===== src/rtl/fetch_unit.sv =====
// -----------------------------------------------------------------------------
// fetch_unit
//   Instruction fetch stage. Owns the fetch PC and issues one request at a time
//   to a variable-latency instruction memory (req held until a 1-cycle ack).
//   Returned words go into a small circular prefetch queue whose head is shown
//   to decode as {instr, pc, pc+2} with a valid/ready handshake. Redirects
//   flush the queue and restart fetch. Fetch stops after an HLT word (top
//   nibble 4'hF) until the next redirect.
//
// Ports
//   clk_i          clock, all state on the rising edge
//   rst_i          asynchronous active-low reset
//   imem_req_o     request to instruction memory, held until ack
//   imem_addr_o    request address, stable while imem_req_o=1
//   imem_ack_i     1-cycle pulse, imem_rdata_i valid in that cycle
//   imem_rdata_i   returned instruction word
//   redirect_i     taken branch/jump target presented this cycle
//   redirect_pc_i  new fetch address (bit 0 forced to 0)
//   id_ready_i     decode consumes the head entry when if_valid_o=1
//   if_valid_o     prefetch queue non-empty
//   if_instr_o     head instruction (0 when empty)
//   if_pc_o        address of head instruction (0 when empty)
//   if_pc_plus2_o  if_pc_o + 2, wrapping (0 when empty)
// -----------------------------------------------------------------------------
module fetch_unit #(
  parameter int                AWIDTH   = 16,
  parameter int                DWIDTH   = 16,
  parameter int                QDEPTH   = 2,
  parameter logic [AWIDTH-1:0] RESET_PC = '0
) (
  input  logic              clk_i,
  input  logic              rst_i,
  output logic              imem_req_o,
  output logic [AWIDTH-1:0] imem_addr_o,
  input  logic              imem_ack_i,
  input  logic [DWIDTH-1:0] imem_rdata_i,
  input  logic              redirect_i,
  input  logic [AWIDTH-1:0] redirect_pc_i,
  input  logic              id_ready_i,
  output logic              if_valid_o,
  output logic [DWIDTH-1:0] if_instr_o,
  output logic [AWIDTH-1:0] if_pc_o,
  output logic [AWIDTH-1:0] if_pc_plus2_o
);

  localparam int PW = (QDEPTH > 1) ? $clog2(QDEPTH) : 1;
  localparam int CW = $clog2(QDEPTH + 1);

  typedef enum logic [1:0] {
    S_FETCH,   // may issue a request
    S_WAIT,    // one request outstanding
    S_HALTED   // HLT seen, no issue until redirect
  } state_e;

  state_e            state_q;
  logic              req_q;
  logic [AWIDTH-1:0] addr_q;
  logic [AWIDTH-1:0] fetch_pc_q;
  logic              discard_q;   // outstanding request belongs to a stale path
  logic [PW-1:0]     head_q;
  logic [PW-1:0]     tail_q;
  logic [CW-1:0]     count_q;

  logic [DWIDTH-1:0] instr_mem [QDEPTH];
  logic [AWIDTH-1:0] pc_mem    [QDEPTH];

  logic [AWIDTH-1:0] target_pc;
  logic              push;
  logic              pop;
  logic              is_hlt;
  logic              can_issue;

  function automatic logic [PW-1:0] ptr_inc(input logic [PW-1:0] p);
    return (p == PW'(QDEPTH - 1)) ? '0 : p + PW'(1);
  endfunction

  assign target_pc = redirect_pc_i & ~AWIDTH'(1);
  // An ack coinciding with a redirect, or answering a pre-redirect request,
  // carries wrong-path data and is dropped.
  assign push      = (state_q == S_WAIT) && imem_ack_i && !discard_q && !redirect_i;
  assign pop       = if_valid_o && id_ready_i && !redirect_i;
  assign is_hlt    = (imem_rdata_i[DWIDTH-1 -: 4] == 4'hF);
  // Only issued from S_FETCH, where nothing is outstanding, so the queue count
  // alone bounds count + outstanding.
  assign can_issue = (count_q < CW'(QDEPTH));

  // NOTE: sequential state uses non-blocking assignments so every register
  // samples pre-edge values regardless of statement order.
  always_ff @(posedge clk_i or negedge rst_i) begin
    if (!rst_i) begin
      state_q    <= S_FETCH;
      req_q      <= 1'b0;
      addr_q     <= RESET_PC;
      fetch_pc_q <= RESET_PC;
      discard_q  <= 1'b0;
      head_q     <= '0;
      tail_q     <= '0;
      count_q    <= '0;
    end else begin
      // Queue bookkeeping; a redirect flushes and overrides any pop.
      if (redirect_i) begin
        head_q  <= '0;
        tail_q  <= '0;
        count_q <= '0;
      end else begin
        if (push) tail_q <= ptr_inc(tail_q);
        if (pop)  head_q <= ptr_inc(head_q);
        case ({push, pop})
          2'b10:   count_q <= count_q + CW'(1);
          2'b01:   count_q <= count_q - CW'(1);
          default: ;
        endcase
      end

      case (state_q)
        S_FETCH, S_HALTED: begin
          if (redirect_i) begin
            // Queue is flushed this edge, so a request can go out at once.
            req_q      <= 1'b1;
            addr_q     <= target_pc;
            fetch_pc_q <= target_pc;
            state_q    <= S_WAIT;
          end else if (state_q == S_FETCH && can_issue) begin
            req_q   <= 1'b1;
            addr_q  <= fetch_pc_q;
            state_q <= S_WAIT;
          end
        end
        S_WAIT: begin
          if (imem_ack_i) begin
            req_q     <= 1'b0;
            discard_q <= 1'b0;
            state_q   <= (push && is_hlt) ? S_HALTED : S_FETCH;
            if (redirect_i)  fetch_pc_q <= target_pc;
            else if (push)   fetch_pc_q <= addr_q + AWIDTH'(2);
          end else if (redirect_i) begin
            // Request stays on the bus until acked; remember to drop its data.
            discard_q  <= 1'b1;
            fetch_pc_q <= target_pc;
          end
        end
        default: state_q <= S_FETCH;
      endcase
    end
  end

  // NOTE: queue storage has no reset; entries are only visible through the
  // reset count, so stale contents can never reach decode.
  always_ff @(posedge clk_i) begin
    if (push) begin
      instr_mem[tail_q] <= imem_rdata_i;
      pc_mem[tail_q]    <= addr_q;
    end
  end

  assign imem_req_o    = req_q;
  assign imem_addr_o   = addr_q;
  assign if_valid_o    = (count_q != '0);
  assign if_instr_o    = if_valid_o ? instr_mem[head_q] : '0;
  assign if_pc_o       = if_valid_o ? pc_mem[head_q] : '0;
  assign if_pc_plus2_o = if_valid_o ? pc_mem[head_q] + AWIDTH'(2) : '0;

endmodule

===== config.mk =====
export PLATFORM = asap7
export DESIGN_NAME = fetch_unit
export DESIGN_NICKNAME = d
export VERILOG_FILES = /design/src/rtl/fetch_unit.sv
export SDC_FILE = /design/constraint.sdc
export NUM_CORES = 1
export LEC_CHECK = 0
export ABC_AREA = 1
export BUFFER_PORTS_ARGS = -buffer_cell BUFx3_ASAP7_75t_R
export CORE_ASPECT_RATIO = 0.6
export CORE_MARGIN = 0.5
export CORE_UTILIZATION = 54
export CORNER = TC
export CTS_BUF_LIST = BUFx4_ASAP7_75t_R BUFx8_ASAP7_75t_R
export DETAILED_ROUTE_END_ITERATION = 12
export PLACE_DENSITY = 0.83
export SLEW_MARGIN = 20
export SYNTH_ARGS = -nofsm -noshare
export SYNTH_HDL_FRONTEND = slang
export SYNTH_SLANG_ARGS = --single-unit

===== constraint.sdc =====
# times in ps, capacitances in fF
create_clock -name clk_i -period 280 [get_ports clk_i]
set_clock_uncertainty 20 [all_clocks]
set_input_delay 42 -clock clk_i [delete_from_list [all_inputs] [get_ports clk_i]]
set_output_delay 42 -clock clk_i [all_outputs]
set_load 1 [all_outputs]

==> results of run 1 <==
-- through the flow --
stage	std cells	hold slack [ps]	cell area [um2]	total power, W
after floorplan	720	0.837	90.6	0.00199
after global routing	1072	-2.42	125	0.00320
after CTS	1030	0.164	117	0.00293
final	1072	0.473	125	0.00312
after detailed placement	942	37.7	106	0.00254
after global placement	942	37.0	106	0.00251
-- flip-flops by register name (all words and copies together), names as in the netlist --
register,count
head_q,1
tail_q,1
imem_req_o,1
imem_addr_o,16
count_q,2
instr_mem,32
discard_q,1
fetch_pc_q,16
pc_mem,32
state_q,2
-- layer usage --
metal	GRT usage [%]	vias up	wire length, um
M7	0	-	0
M6	0	0	0
M5	1.90	0	47
M4	3.71	85	327
M3	28.4	697	1230
M2	31.1	4138	822
M1	-	2809	-
-- cell type report --
type	count	share of cell area, %
multi-input cells	480	41.0
flip-flops and latches	104	27.1
repair buffers	302	24.1
inverters	58	2.28
clock inverters	7	1.74
well taps	72	1.68
tie cells	40	1.40
clock buffers	9	0.735
-- power groups by stage --
| stage | combinational, W | sequential [W] | clock, W |
|---|---|---|---|
| after floorplan | 0.00108 | 0.000917 | 0 |
| after global placement | 0.00160 | 0.000912 | 0 |
| after detailed placement | 0.00162 | 0.000917 | 0 |
| after CTS | 0.00176 | 0.000898 | 0.000265 |
| after global routing | 0.00200 | 0.000928 | 0.000281 |
| final | 0.00193 | 0.000919 | 0.000272 |
-- critical path: cells and delay by family (launching register included) --
kind / cells / cell delay, ps
compound gates: 1 / 20
buf+inv: 3 / 71
simple gates: 5 / 120
flops: 1 / 81
-- layout by cell type (no fill, tap or decap), types with 3 or more instances in the layout --
master       netlist  routed
BUFx12f            1      10
NAND2x2            6      31
AND3x4             1       3
BUFx16f            0       3
BUFx4              0       9
NOR2x1           100      63
BUFx3              6     201
OAI21x1           25      25
BUFx2             30      57
AND3x1            19      17
NOR2x2             7      44
TIEHIx1            1      40
BUFx4f             0       4
DFFHQNx1          64      64
AO21x1           103     100
DFFASRHQNx1       40      40
BUFx6f             3      24
AOI22x1            4       4
INVx1             55      48
AND2x4             0       3
INVx2              3       6
AND2x2            32      29
OR2x2              5       5
AO21x2             1       4
OA21x2            42      42
NAND3x1            4       4
OR3x1             11      11
AOI21x1           31      31
NAND2x1           70      46
-- cells by family after synthesis --
logic type | synth area share (%)
XOR/XNOR | 0.370
flip-flops | 39.0
other | 0.0505
buffers and inverters | 6.91
AO/OA/AOI/OAI | 25.3
AND/OR/NAND/NOR | 28.3
-- what timing repair did --
action / CTS / global route
gates resized for setup: 51 / 72
cloned: 5 / 16
setup buffers: 16 / 26
hold buffers: 52 / 5
setup endpoints to repair: 118 / 123
pin swaps: 16 / 37
endpoints found under the hold margin: 83 / 5
-- worst max path at each step --
stage,start,slack [ps],to,depth (start not counted)
after floorplan,head_q,-38,if_pc_plus2_o[10],9
after global placement,head_q,-56,if_pc_plus2_o[15],10
after detailed placement,head_q,-63,if_pc_plus2_o[15],10
after CTS,head_q,-141,if_pc_plus2_o[9],9
after global routing,head_q,-161,if_pc_plus2_o[15],10
final,head_q,-150,if_pc_plus2_o[9],9
==> key figures, run 1 <==
Power and ir drop
  – Worst vdd ir: 13800 uV
  – Combinational group share of total power: 61.8%
  – Switching Share: between 40% and 50%
  – Leakage: 116 nW
  – P_int: 0.00187 W
  – Net Switching: 0.00125 W
  – Sequential share of power: a little under 30%
  – Clk network pwr share: under 10%
  – Pwr dens: 25000 mW/mm2

Setup path
  – Critical-path cell list: BUFx3, BUFx12f, OAI21x1, NOR2x2, NAND3x2, NOR2x2, NAND2x1, AND3x1, BUFx3
  – Worst Path Arrival: 368 ps
  – Setup crit end kind: output pin
  – R2R Setup Slk: -28 ps
  – Worst-case reg-to-reg path depth: 8
  – Critical path's largest stage delay: 81 ps
  – Critical path class: reg -> out
  – Worst r2r dst: fetch_pc_q[7]
  – Startpoint types: flip-flop
  – R2r startpoint: state_q[1]
  – WP data required: 218 ps
  – Worst Path Max Fanout: 5
  – CP max-delay cell: DFFASRHQNx1

STA
  – Min Tclk post-route: 430 ps
  – Setup TNS: -5813 ps
  – Slew @ Worst Pin: 203 ps
  – Slew margin rel.: 36.7%
  – F_max: 2320 MHz
  – Final Hold Viols: 0
  – RSZ-0062 raised after global routing: yes
  – Slew Limit Fails: 0
  – Final setup vio count: 128
  – Final setup margin: -150 ps
  – Final period util: 154%

Drt
  – Drt first pass iters: 4
  – DRC violations left: 0
  – Initial drt markers: 100
  – Total Wirelength: 2430 um
  – Post-route ant nets: 0
  – DR vias/cell: 7.21
  – Vias: slightly below 8000
  – Drt wl/cell: 2.26 um

Final layout
  – Ratio of cells with drive above 1 in the final layout: 49.7%
  – Syn-to-layout area delta: 44.1%
  – Area of the multi-input gates: just over 50 um2
  – Ant. Diodes: 0
  – Register Area: between 30 and 40 um2
  – Fill cells: 617
  – Layout Nets: between 1000 and 1500
  – Final core utilization: 78.8%

Worst hold path
  – Min-delay worst type: in -> reg
  – Worst min-delay path startpoint: imem_rdata_i[12]
  – WHS Endpoint: instr_mem[0][12]
  – Hold path depth: 4

Clock network
  – Cts bufs inserted: 9
  – Number of H-tree levels: 3
  – Worst-skew pair later-pin latency: 73 ps
  – Clock Pin Slew Worst Setup and Hold Paths: 41 ps
  – CTS root buf: BUFx4
  – Clock Path Buffers: 2
  – CTS sink cnt: about 100
  – CTS tree: built

Floorplan
  – # IOs: 103
  – Die footprint: 188 um2
  – Core area: about 160 um2
  – Die span in y: 10.8 um
  – Die width: roughly 17 um
  – Initial cell density of the core: 54.7%
  – Std cell rows: 36

Placed design
  – Pre-CTS WS: -63.4 ps
  – # port buffers: 101
  – HPWL after DPL: 1400 um
  – Routability congestion estimate: between 0.5 and 0.6

GRT
  – GR Util All Layers: 13.4%
  – Vias in the first global route: between 6000 and 7000
  – Largest net degree at the start of global routing: 41
  – Overflow after GRT: 0
  – First-pass GRT wire length: about 3200 um

Synth
  – Syn_area_per_cell: ~0.13 um2
  – Asr flop ratio synth: 38.5%
  – Mapped Cells: 681
  – Post-synth top area cell: DFFHQNx1
  – Cell with the most instances after synthesis: AO21x1
  – Register area share after synthesis: 39.0%
  – Distinct cell type count after synthesis: 36
  – Synthesized area: 86.7 um2
  – Synth top area share: 21.5%
  – #FFs+latches synth: 104
  – Synth top area cells: DFFHQNx1, DFFASRHQNx1, AO21x1
  – Top_reg_cell synth: DFFHQNx1
  – Most instantiated cells after synthesis: AO21x1, NOR2x1, NAND2x1
  – Ys Warns: 1

Flow run
  – Number of max-cap violations: 0

Outcome
  – Status: finished, violations left
  – Failing checks: setup timing
Note: power is estimated with default switching activity, not from simulation.
==> run 2, diff against run 1 <==
--- a/config.mk
+++ b/config.mk
@@ -5,15 +5,16 @@
 export SDC_FILE = /design/constraint.sdc
 export NUM_CORES = 1
 export LEC_CHECK = 0
-export ABC_AREA = 1
 export BUFFER_PORTS_ARGS = -buffer_cell BUFx3_ASAP7_75t_R
+export CELL_PAD_IN_SITES_DETAIL_PLACEMENT = 0
+export CELL_PAD_IN_SITES_GLOBAL_PLACEMENT = 2
 export CORE_ASPECT_RATIO = 0.6
 export CORE_MARGIN = 0.5
-export CORE_UTILIZATION = 54
+export CORE_UTILIZATION = 34
 export CORNER = TC
 export CTS_BUF_LIST = BUFx4_ASAP7_75t_R BUFx8_ASAP7_75t_R
 export DETAILED_ROUTE_END_ITERATION = 12
-export PLACE_DENSITY = 0.83
+export PLACE_DENSITY = 0.81
 export SLEW_MARGIN = 20
 export SYNTH_ARGS = -nofsm -noshare
 export SYNTH_HDL_FRONTEND = slang
==> run 2 against run 1 <==
Net effect: the flow still finishes with violations (setup timing); critical endpoint is now if_pc_plus2_o[15]; register-to-register slack worse by 7 ps; sequential power decreased by 5.4%; total power is 13% lower; non-clock buffer count grew 13.
==> key figures, run 2 <==
STA
  – Final setup vio count: between 50 and 60
  – Setup TNS: -4746 ps
  – RSZ-0062 raised after global routing: yes
  – Slew @ Worst Pin: 182 ps
  – Min Tclk post-route: 449 ps
  – Slew margin rel.: 43.0%
  – Final Hold Viols: 0
  – Final period util: 160%
  – Slew Limit Fails: 0
  – Final setup margin: -169 ps
  – F_max: between 2000 and 2500 MHz

Placed design
  – Routability congestion estimate: 0.545
  – HPWL after DPL: 1400 um
  – DP Cell Count: 888
  – # port buffers: approximately 100
  – Pre-CTS WS: -92.7 ps

GRT
  – Vias in the first global route: 6030
  – Overflow after GRT: 0
  – Largest net degree at the start of global routing: between 40 and 50
  – First-pass GRT wire length: 3040 um
  – GR Util All Layers: 8.97%

Drt
  – Drt wl/cell: about 1.9 um
  – Total Wirelength: slightly below 2000 um
  – DRC violations left: 0
  – Post-route ant nets: 0
  – DR vias/cell: 6.56
  – Initial drt markers: 160
  – Vias: 6662
  – WL M2: ~900 um
  – M3 wire length: ~860 um
  – Routed wl M4: 185 um
  – Drt first pass iters: 4

Synth
  – Syn_area_per_cell: 0.133 um2
  – Top_reg_cell synth: DFFHQNx1
  – Ys Warns: 1
  – Synthesized area: 79.5 um2
  – Synth top area share: 23.5%
  – Synth top area cells: DFFHQNx1, DFFASRHQNx1, NAND2x1
  – Most instantiated cells after synthesis: NAND2x1, DFFHQNx1, INVx1
  – Post-synth top area cell: DFFHQNx1
  – Mapped Cells: 598
  – Asr flop ratio synth: 38.5%
  – Register area share after synthesis: 42.5%
  – Distinct cell type count after synthesis: 34
  – #FFs+latches synth: 104
  – Cell with the most instances after synthesis: NAND2x1

Setup path
  – Worst Path Max Fanout: 8
  – R2R Setup Slk: -34 ps
  – Startpoint types: flip-flop
  – Worst-case reg-to-reg path depth: 6
  – Critical path class: reg -> out
  – WP data required: 218 ps
  – Worst Path Arrival: 387 ps
  – Setup crit end kind: output pin

Floorplan
  – Die span in y: between 10 and 15 um
  – Std cell rows: 43
  – Initial cell density of the core: 34.8%
  – Die footprint: 266 um2
  – Core area: roughly 230 um2
  – Die width: 20.7 um
  – # IOs: 103

Flow run
  – Number of max-cap violations: 0

Clock network
  – CTS sink cnt: 104
  – CTS root buf: BUFx4
  – Clock Path Buffers: 2
  – Clock Pin Slew Worst Setup and Hold Paths: between 30 and 40 ps
  – Worst-skew pair later-pin latency: 70 ps
  – CTS tree: built
  – Cts bufs inserted: 9
  – Number of H-tree levels: 3

Power and ir drop
  – Sequential share of power: 32.1%
  – P_int: 0.00175 W
  – Leakage: 115 nW
  – Worst vdd ir: roughly 7000 uV
  – Net Switching: around 0.00096 W
  – Combinational group share of total power: roughly three fifths
  – Pwr dens: roughly 23000 mW/mm2
  – Switching Share: 35.4%
  – Clk network pwr share: 9.1%

Final layout
  – Fill cells: 1114
  – Layout Nets: 962
  – Final core utilization: 50.6%
  – Most frequent cells in the layout: BUFx3, BUFx2, DFFHQNx1, AO21x1
  – Ratio of cells with drive above 1 in the final layout: 55.9%
  – Largest registers: instr_mem (32), pc_mem (32)
  – Syn-to-layout area delta: 45.2%
  – Most common cell after layout, fill and taps aside: BUFx3
  – Ant. Diodes: 0
  – Non-Filler Instances: 1016

Worst hold path
  – Min-delay worst type: in -> reg
  – Hold path depth: 5

Outcome
  – Failing checks: setup timing
  – Status: finished, violations left
## run 2: changes by cell type after synthesis, moves of 12 or more
cell	delta
AO21x1	-49
OA211x2	+36
AND2x2	+16
AOI21x1	-12
AND3x1	-13
NOR2x1	-67
OAI21x1	-16
## run 2: final cells by class
type                       instances  area (um2)  area share [%]
inverter                          59        2.83            2.45
tie                               40        1.75            1.52
tap                               86        2.51            2.17
timing repair buffer             315        29.2            25.3
clock buffer                       9       0.919           0.796
sequential                       104        33.8            29.3
clock inverter                     7        1.39            1.20
multi-input combinational        396        43.0            37.3
## run 2: timing repair
item	CTS	global route
setup endpoints to repair	59	128
hold endpoints to repair	103	25
pin swaps	32	31
setup buffers	17	15
hold buffers	56	20
gates resized for setup	55	48
cloned	5	4
## run 2: power groups by stage
stage          registers (W)  logic, W  clock network (W)
3_5_place_dp        0.000879   0.00139                  0
2_1_floorplan       0.000899  0.000886                  0
6_report            0.000869   0.00159           0.000246
5_1_grt             0.000880   0.00166           0.000263
4_1_cts             0.000869   0.00152           0.000250
3_3_place_gp        0.000877   0.00137                  0
## run 2: worst paths after layout
kind | startpoint | to
max reg2reg | imem_addr_o[4] | fetch_pc_q[15]
max in group asynchronous | rst_i | head_q
min reg2reg | fetch_pc_q[11] | fetch_pc_q[11]
max | head_q | if_pc_plus2_o[15]
min in group asynchronous | rst_i | fetch_pc_q[2]
min | imem_ack_i | state_q[0]
## run 2: per-stage QoR
| step | power (W) | cell area (um2) | hold WS, ps |
|---|---|---|---|
| floorplan | 0.00179 | 83.1 | 0.837 |
| global placement | 0.00225 | 100 | 36.7 |
| detailed placement | 0.00227 | 100 | 37.3 |
| CTS | 0.00264 | 111 | 0.00810 |
| global route | 0.00280 | 115 | 0.0327 |
| finish | 0.00270 | 115 | 5.37 |
## run 2: routing by layer
metal  global-route usage [%]  part of all wire, %
M7                          0                    0
M5                       1.42                  2.0
M4                       2.74                  9.4
M6                          0                    0
M3                       16.0                   44
M2                       23.7                   45
## run 2: worst max-delay path, cell delays in order (launching register included)
cell,delay [ps]
DFFASRHQNx1,75
BUFx6f,29
OR3x1,31
OR2x2,26
AO211x2,31
OR4x1,49
OR4x1,44
NAND2x1,13
BUFx3,18
## run 2: cell families (layout without fill, tap and decap cells)
logic type / count (synthesis) / in the layout / synth area share (%)
AND/OR/NAND/NOR: 197 / 197 / 22.0
XOR/XNOR: 21 / 21 / 4.27
buffers and inverters: 97 / 390 / 7.21
AO/OA/AOI/OAI: 178 / 178 / 23.9
flip-flops: 104 / 104 / 42.5
other: 1 / 40 / 0.0550
==> run 3, diff against run 2 <==
--- a/config.mk
+++ b/config.mk
@@ -8,7 +8,7 @@
 export BUFFER_PORTS_ARGS = -buffer_cell BUFx3_ASAP7_75t_R
 export CELL_PAD_IN_SITES_DETAIL_PLACEMENT = 0
 export CELL_PAD_IN_SITES_GLOBAL_PLACEMENT = 2
-export CORE_ASPECT_RATIO = 0.6
+export CORE_ASPECT_RATIO = 0.9
 export CORE_MARGIN = 0.5
 export CORE_UTILIZATION = 34
 export CORNER = TC
==> run 3 against run 2 <==
Net effect: the flow still finishes with violations (setup timing); clock-buffer cell count unchanged; fmax is 0.29% lower; global-route usage decreased by 0.59 points; via count fell by 3.7%; sequential power down 0.8%; largest cell class unchanged.
==> key figures, run 3 (synthesis gave the netlist of run 2 again) <==
Flow run
  – Number of max-cap violations: 0

Clock network
  – Cts bufs inserted: 9
  – Clock Pin Slew Worst Setup and Hold Paths: 34 ps
  – CTS tree: built
  – Number of H-tree levels: 3
  – Clock Path Buffers: 2
  – CTS root buf: BUFx4
  – Worst-skew pair later-pin latency: 69 ps
  – CTS sink cnt: 104

Floorplan
  – Die width: between 15 and 20 um
  – # IOs: slightly above 100
  – Std cell rows: 53
  – Initial cell density of the core: around 35%
  – Die footprint: 265 um2
  – Die span in y: around 16 um
  – Core area: 230 um2

Setup path
  – Worst r2r dst: fetch_pc_q[15]
  – WP data required: 218 ps
  – Critical path's largest stage delay: 78 ps
  – R2r startpoint: imem_addr_o[3]
  – Worst Path Max Fanout: 8
  – Worst Path Arrival: 388 ps
  – Critical-path cell list: BUFx6f, OR3x1, OR2x2, AO211x2, OR4x1, XOR2x2, AND2x2, BUFx3
  – Worst-case reg-to-reg path depth: 6
  – Startpoint types: flip-flop
  – Setup crit end kind: output pin
  – Critical path class: reg -> out
  – R2R Setup Slk: -36 ps
  – CP max-delay cell: DFFASRHQNx1

Final layout
  – Layout Nets: 943
  – Non-Filler Instances: around 1000
  – Fill cells: 1205
  – Register Area: between 30 and 40 um2
  – Ant. Diodes: 0
  – Ratio of cells with drive above 1 in the final layout: roughly 54%
  – Area of the multi-input gates: 42.4 um2
  – Largest registers: instr_mem (32), pc_mem (32)
  – Most common cell after layout, fill and taps aside: BUFx3
  – Syn-to-layout area delta: 42.7%
  – Final core utilization: 49.4%
  – Most frequent cells in the layout: BUFx3, BUFx2, DFFHQNx1, NAND2x1, AO21x1

STA
  – Hold_ws: 2.56 ps
  – Final period util: 161%
  – Slew Limit Fails: 0
  – Setup TNS: -5093 ps
  – F_max: around 2200 MHz
  – Slew margin rel.: 44.0%
  – RSZ-0062 raised after global routing: yes
  – Final Hold Viols: 0
  – Slew @ Worst Pin: 179 ps
  – Min Tclk post-route: approximately 450 ps
  – Final setup margin: -170 ps
  – Final setup vio count: 61

GRT
  – Vias in the first global route: 6085
  – Largest net degree at the start of global routing: between 40 and 50
  – Overflow after GRT: 0
  – GR Util All Layers: under 10%
  – First-pass GRT wire length: 2930 um

Power and ir drop
  – Pwr Total: 0.00263 W
  – Worst vdd ir: around 9600 uV
  – Pwr dens: between 20000 and 25000 mW/mm2
  – Leakage: about 110 nW

Outcome
  – Status: finished, violations left
  – Failing checks: setup timing

Worst hold path
  – Hold path depth: 4
  – WHS Endpoint: count_q[1]
  – Worst min-delay path startpoint: id_ready_i
  – Min-delay worst type: in -> reg

Drt
  – Routed wl M4: ~110 um
  – Initial drt markers: 131
  – Vias: ~6400
  – WL M2: around 790 um
  – DRC violations left: 0
  – DR vias/cell: 6.31
  – M3 wire length: 863 um
  – Total Wirelength: approximately 1800 um
  – Drt first pass iters: 4
  – Drt wl/cell: 1.78 um
  – Post-route ant nets: 0

Placed design
  – Routability congestion estimate: approximately 0.53
  – DP Cell Count: 910
  – HPWL after DPL: 1320 um
  – # port buffers: 101
==> run 3: layout make-up <==
type / count / share of cell area [%]
multi-input cells: 396 / 37.4
flip-flops and latches: 104 / 29.8
repair buffers: 295 / 24.2
well taps: 106 / 2.72
inverters: 59 / 2.49
tie cells: 40 / 1.54
clock inverters: 7 / 1.04
clock buffers: 9 / 0.809
repair inverters: 1 / 0.0514
==> run 3: repair_timing <==
item,4_1_cts,5_1_grt
hold buffers,55,8
hold endpoints to repair,106,8
resized for setup,45,27
gates cloned,4,3
endpoints found under the setup margin,63,88
setup buffers,11,10
pin swaps,23,26
==> run 3: critical path, delay by kind of cell (launching register included) <==
kind / cells / cell delay [ps]
buf+inv: 2 / 46
compound gates: 1 / 31
flops: 1 / 78
xor+xnor: 1 / 38
simple gates: 4 / 126
==> run 3: where the power goes <==
part / total, W / switching (W) / internal (W) / leakage [nW]
Combinational: 0.00152 / 0.000628 / 0.000892 / 88.3
Clock: 0.000245 / 0.000169 / 0.0000756 / 2.03
Sequential: 0.000862 / 0.000123 / 0.000739 / 21.4
Total: 0.00263 / 0.000920 / 0.00171 / 112
==> run 3: worst max-delay path by stage <==
| stage | from | to | slack, ps |
|---|---|---|---|
| after floorplan | head_q | if_pc_plus2_o[14] | -67 |
| after global placement | head_q | if_pc_plus2_o[15] | -87 |
| after detailed placement | head_q | if_pc_plus2_o[15] | -92 |
| after CTS | head_q | if_pc_plus2_o[15] | -172 |
| after global routing | head_q | if_pc_plus2_o[15] | -185 |
| final | head_q | if_pc_plus2_o[14] | -170 |
==> run 3: routing by layer <==
layer	GRT usage, %	part of all wire, %
M3	16.1	48
M6	0	0
M2	20.8	44
M7	0	0
M4	1.88	5.8
M5	2.18	2.9
==> run 3: stage by stage <==
step,instance area (um2),worst slack [ps]
floorplan,83.1,-67.4
global placement,101,-87.1
detailed placement,101,-92.0
CTS,111,-172
global route,113,-185
finish,113,-170
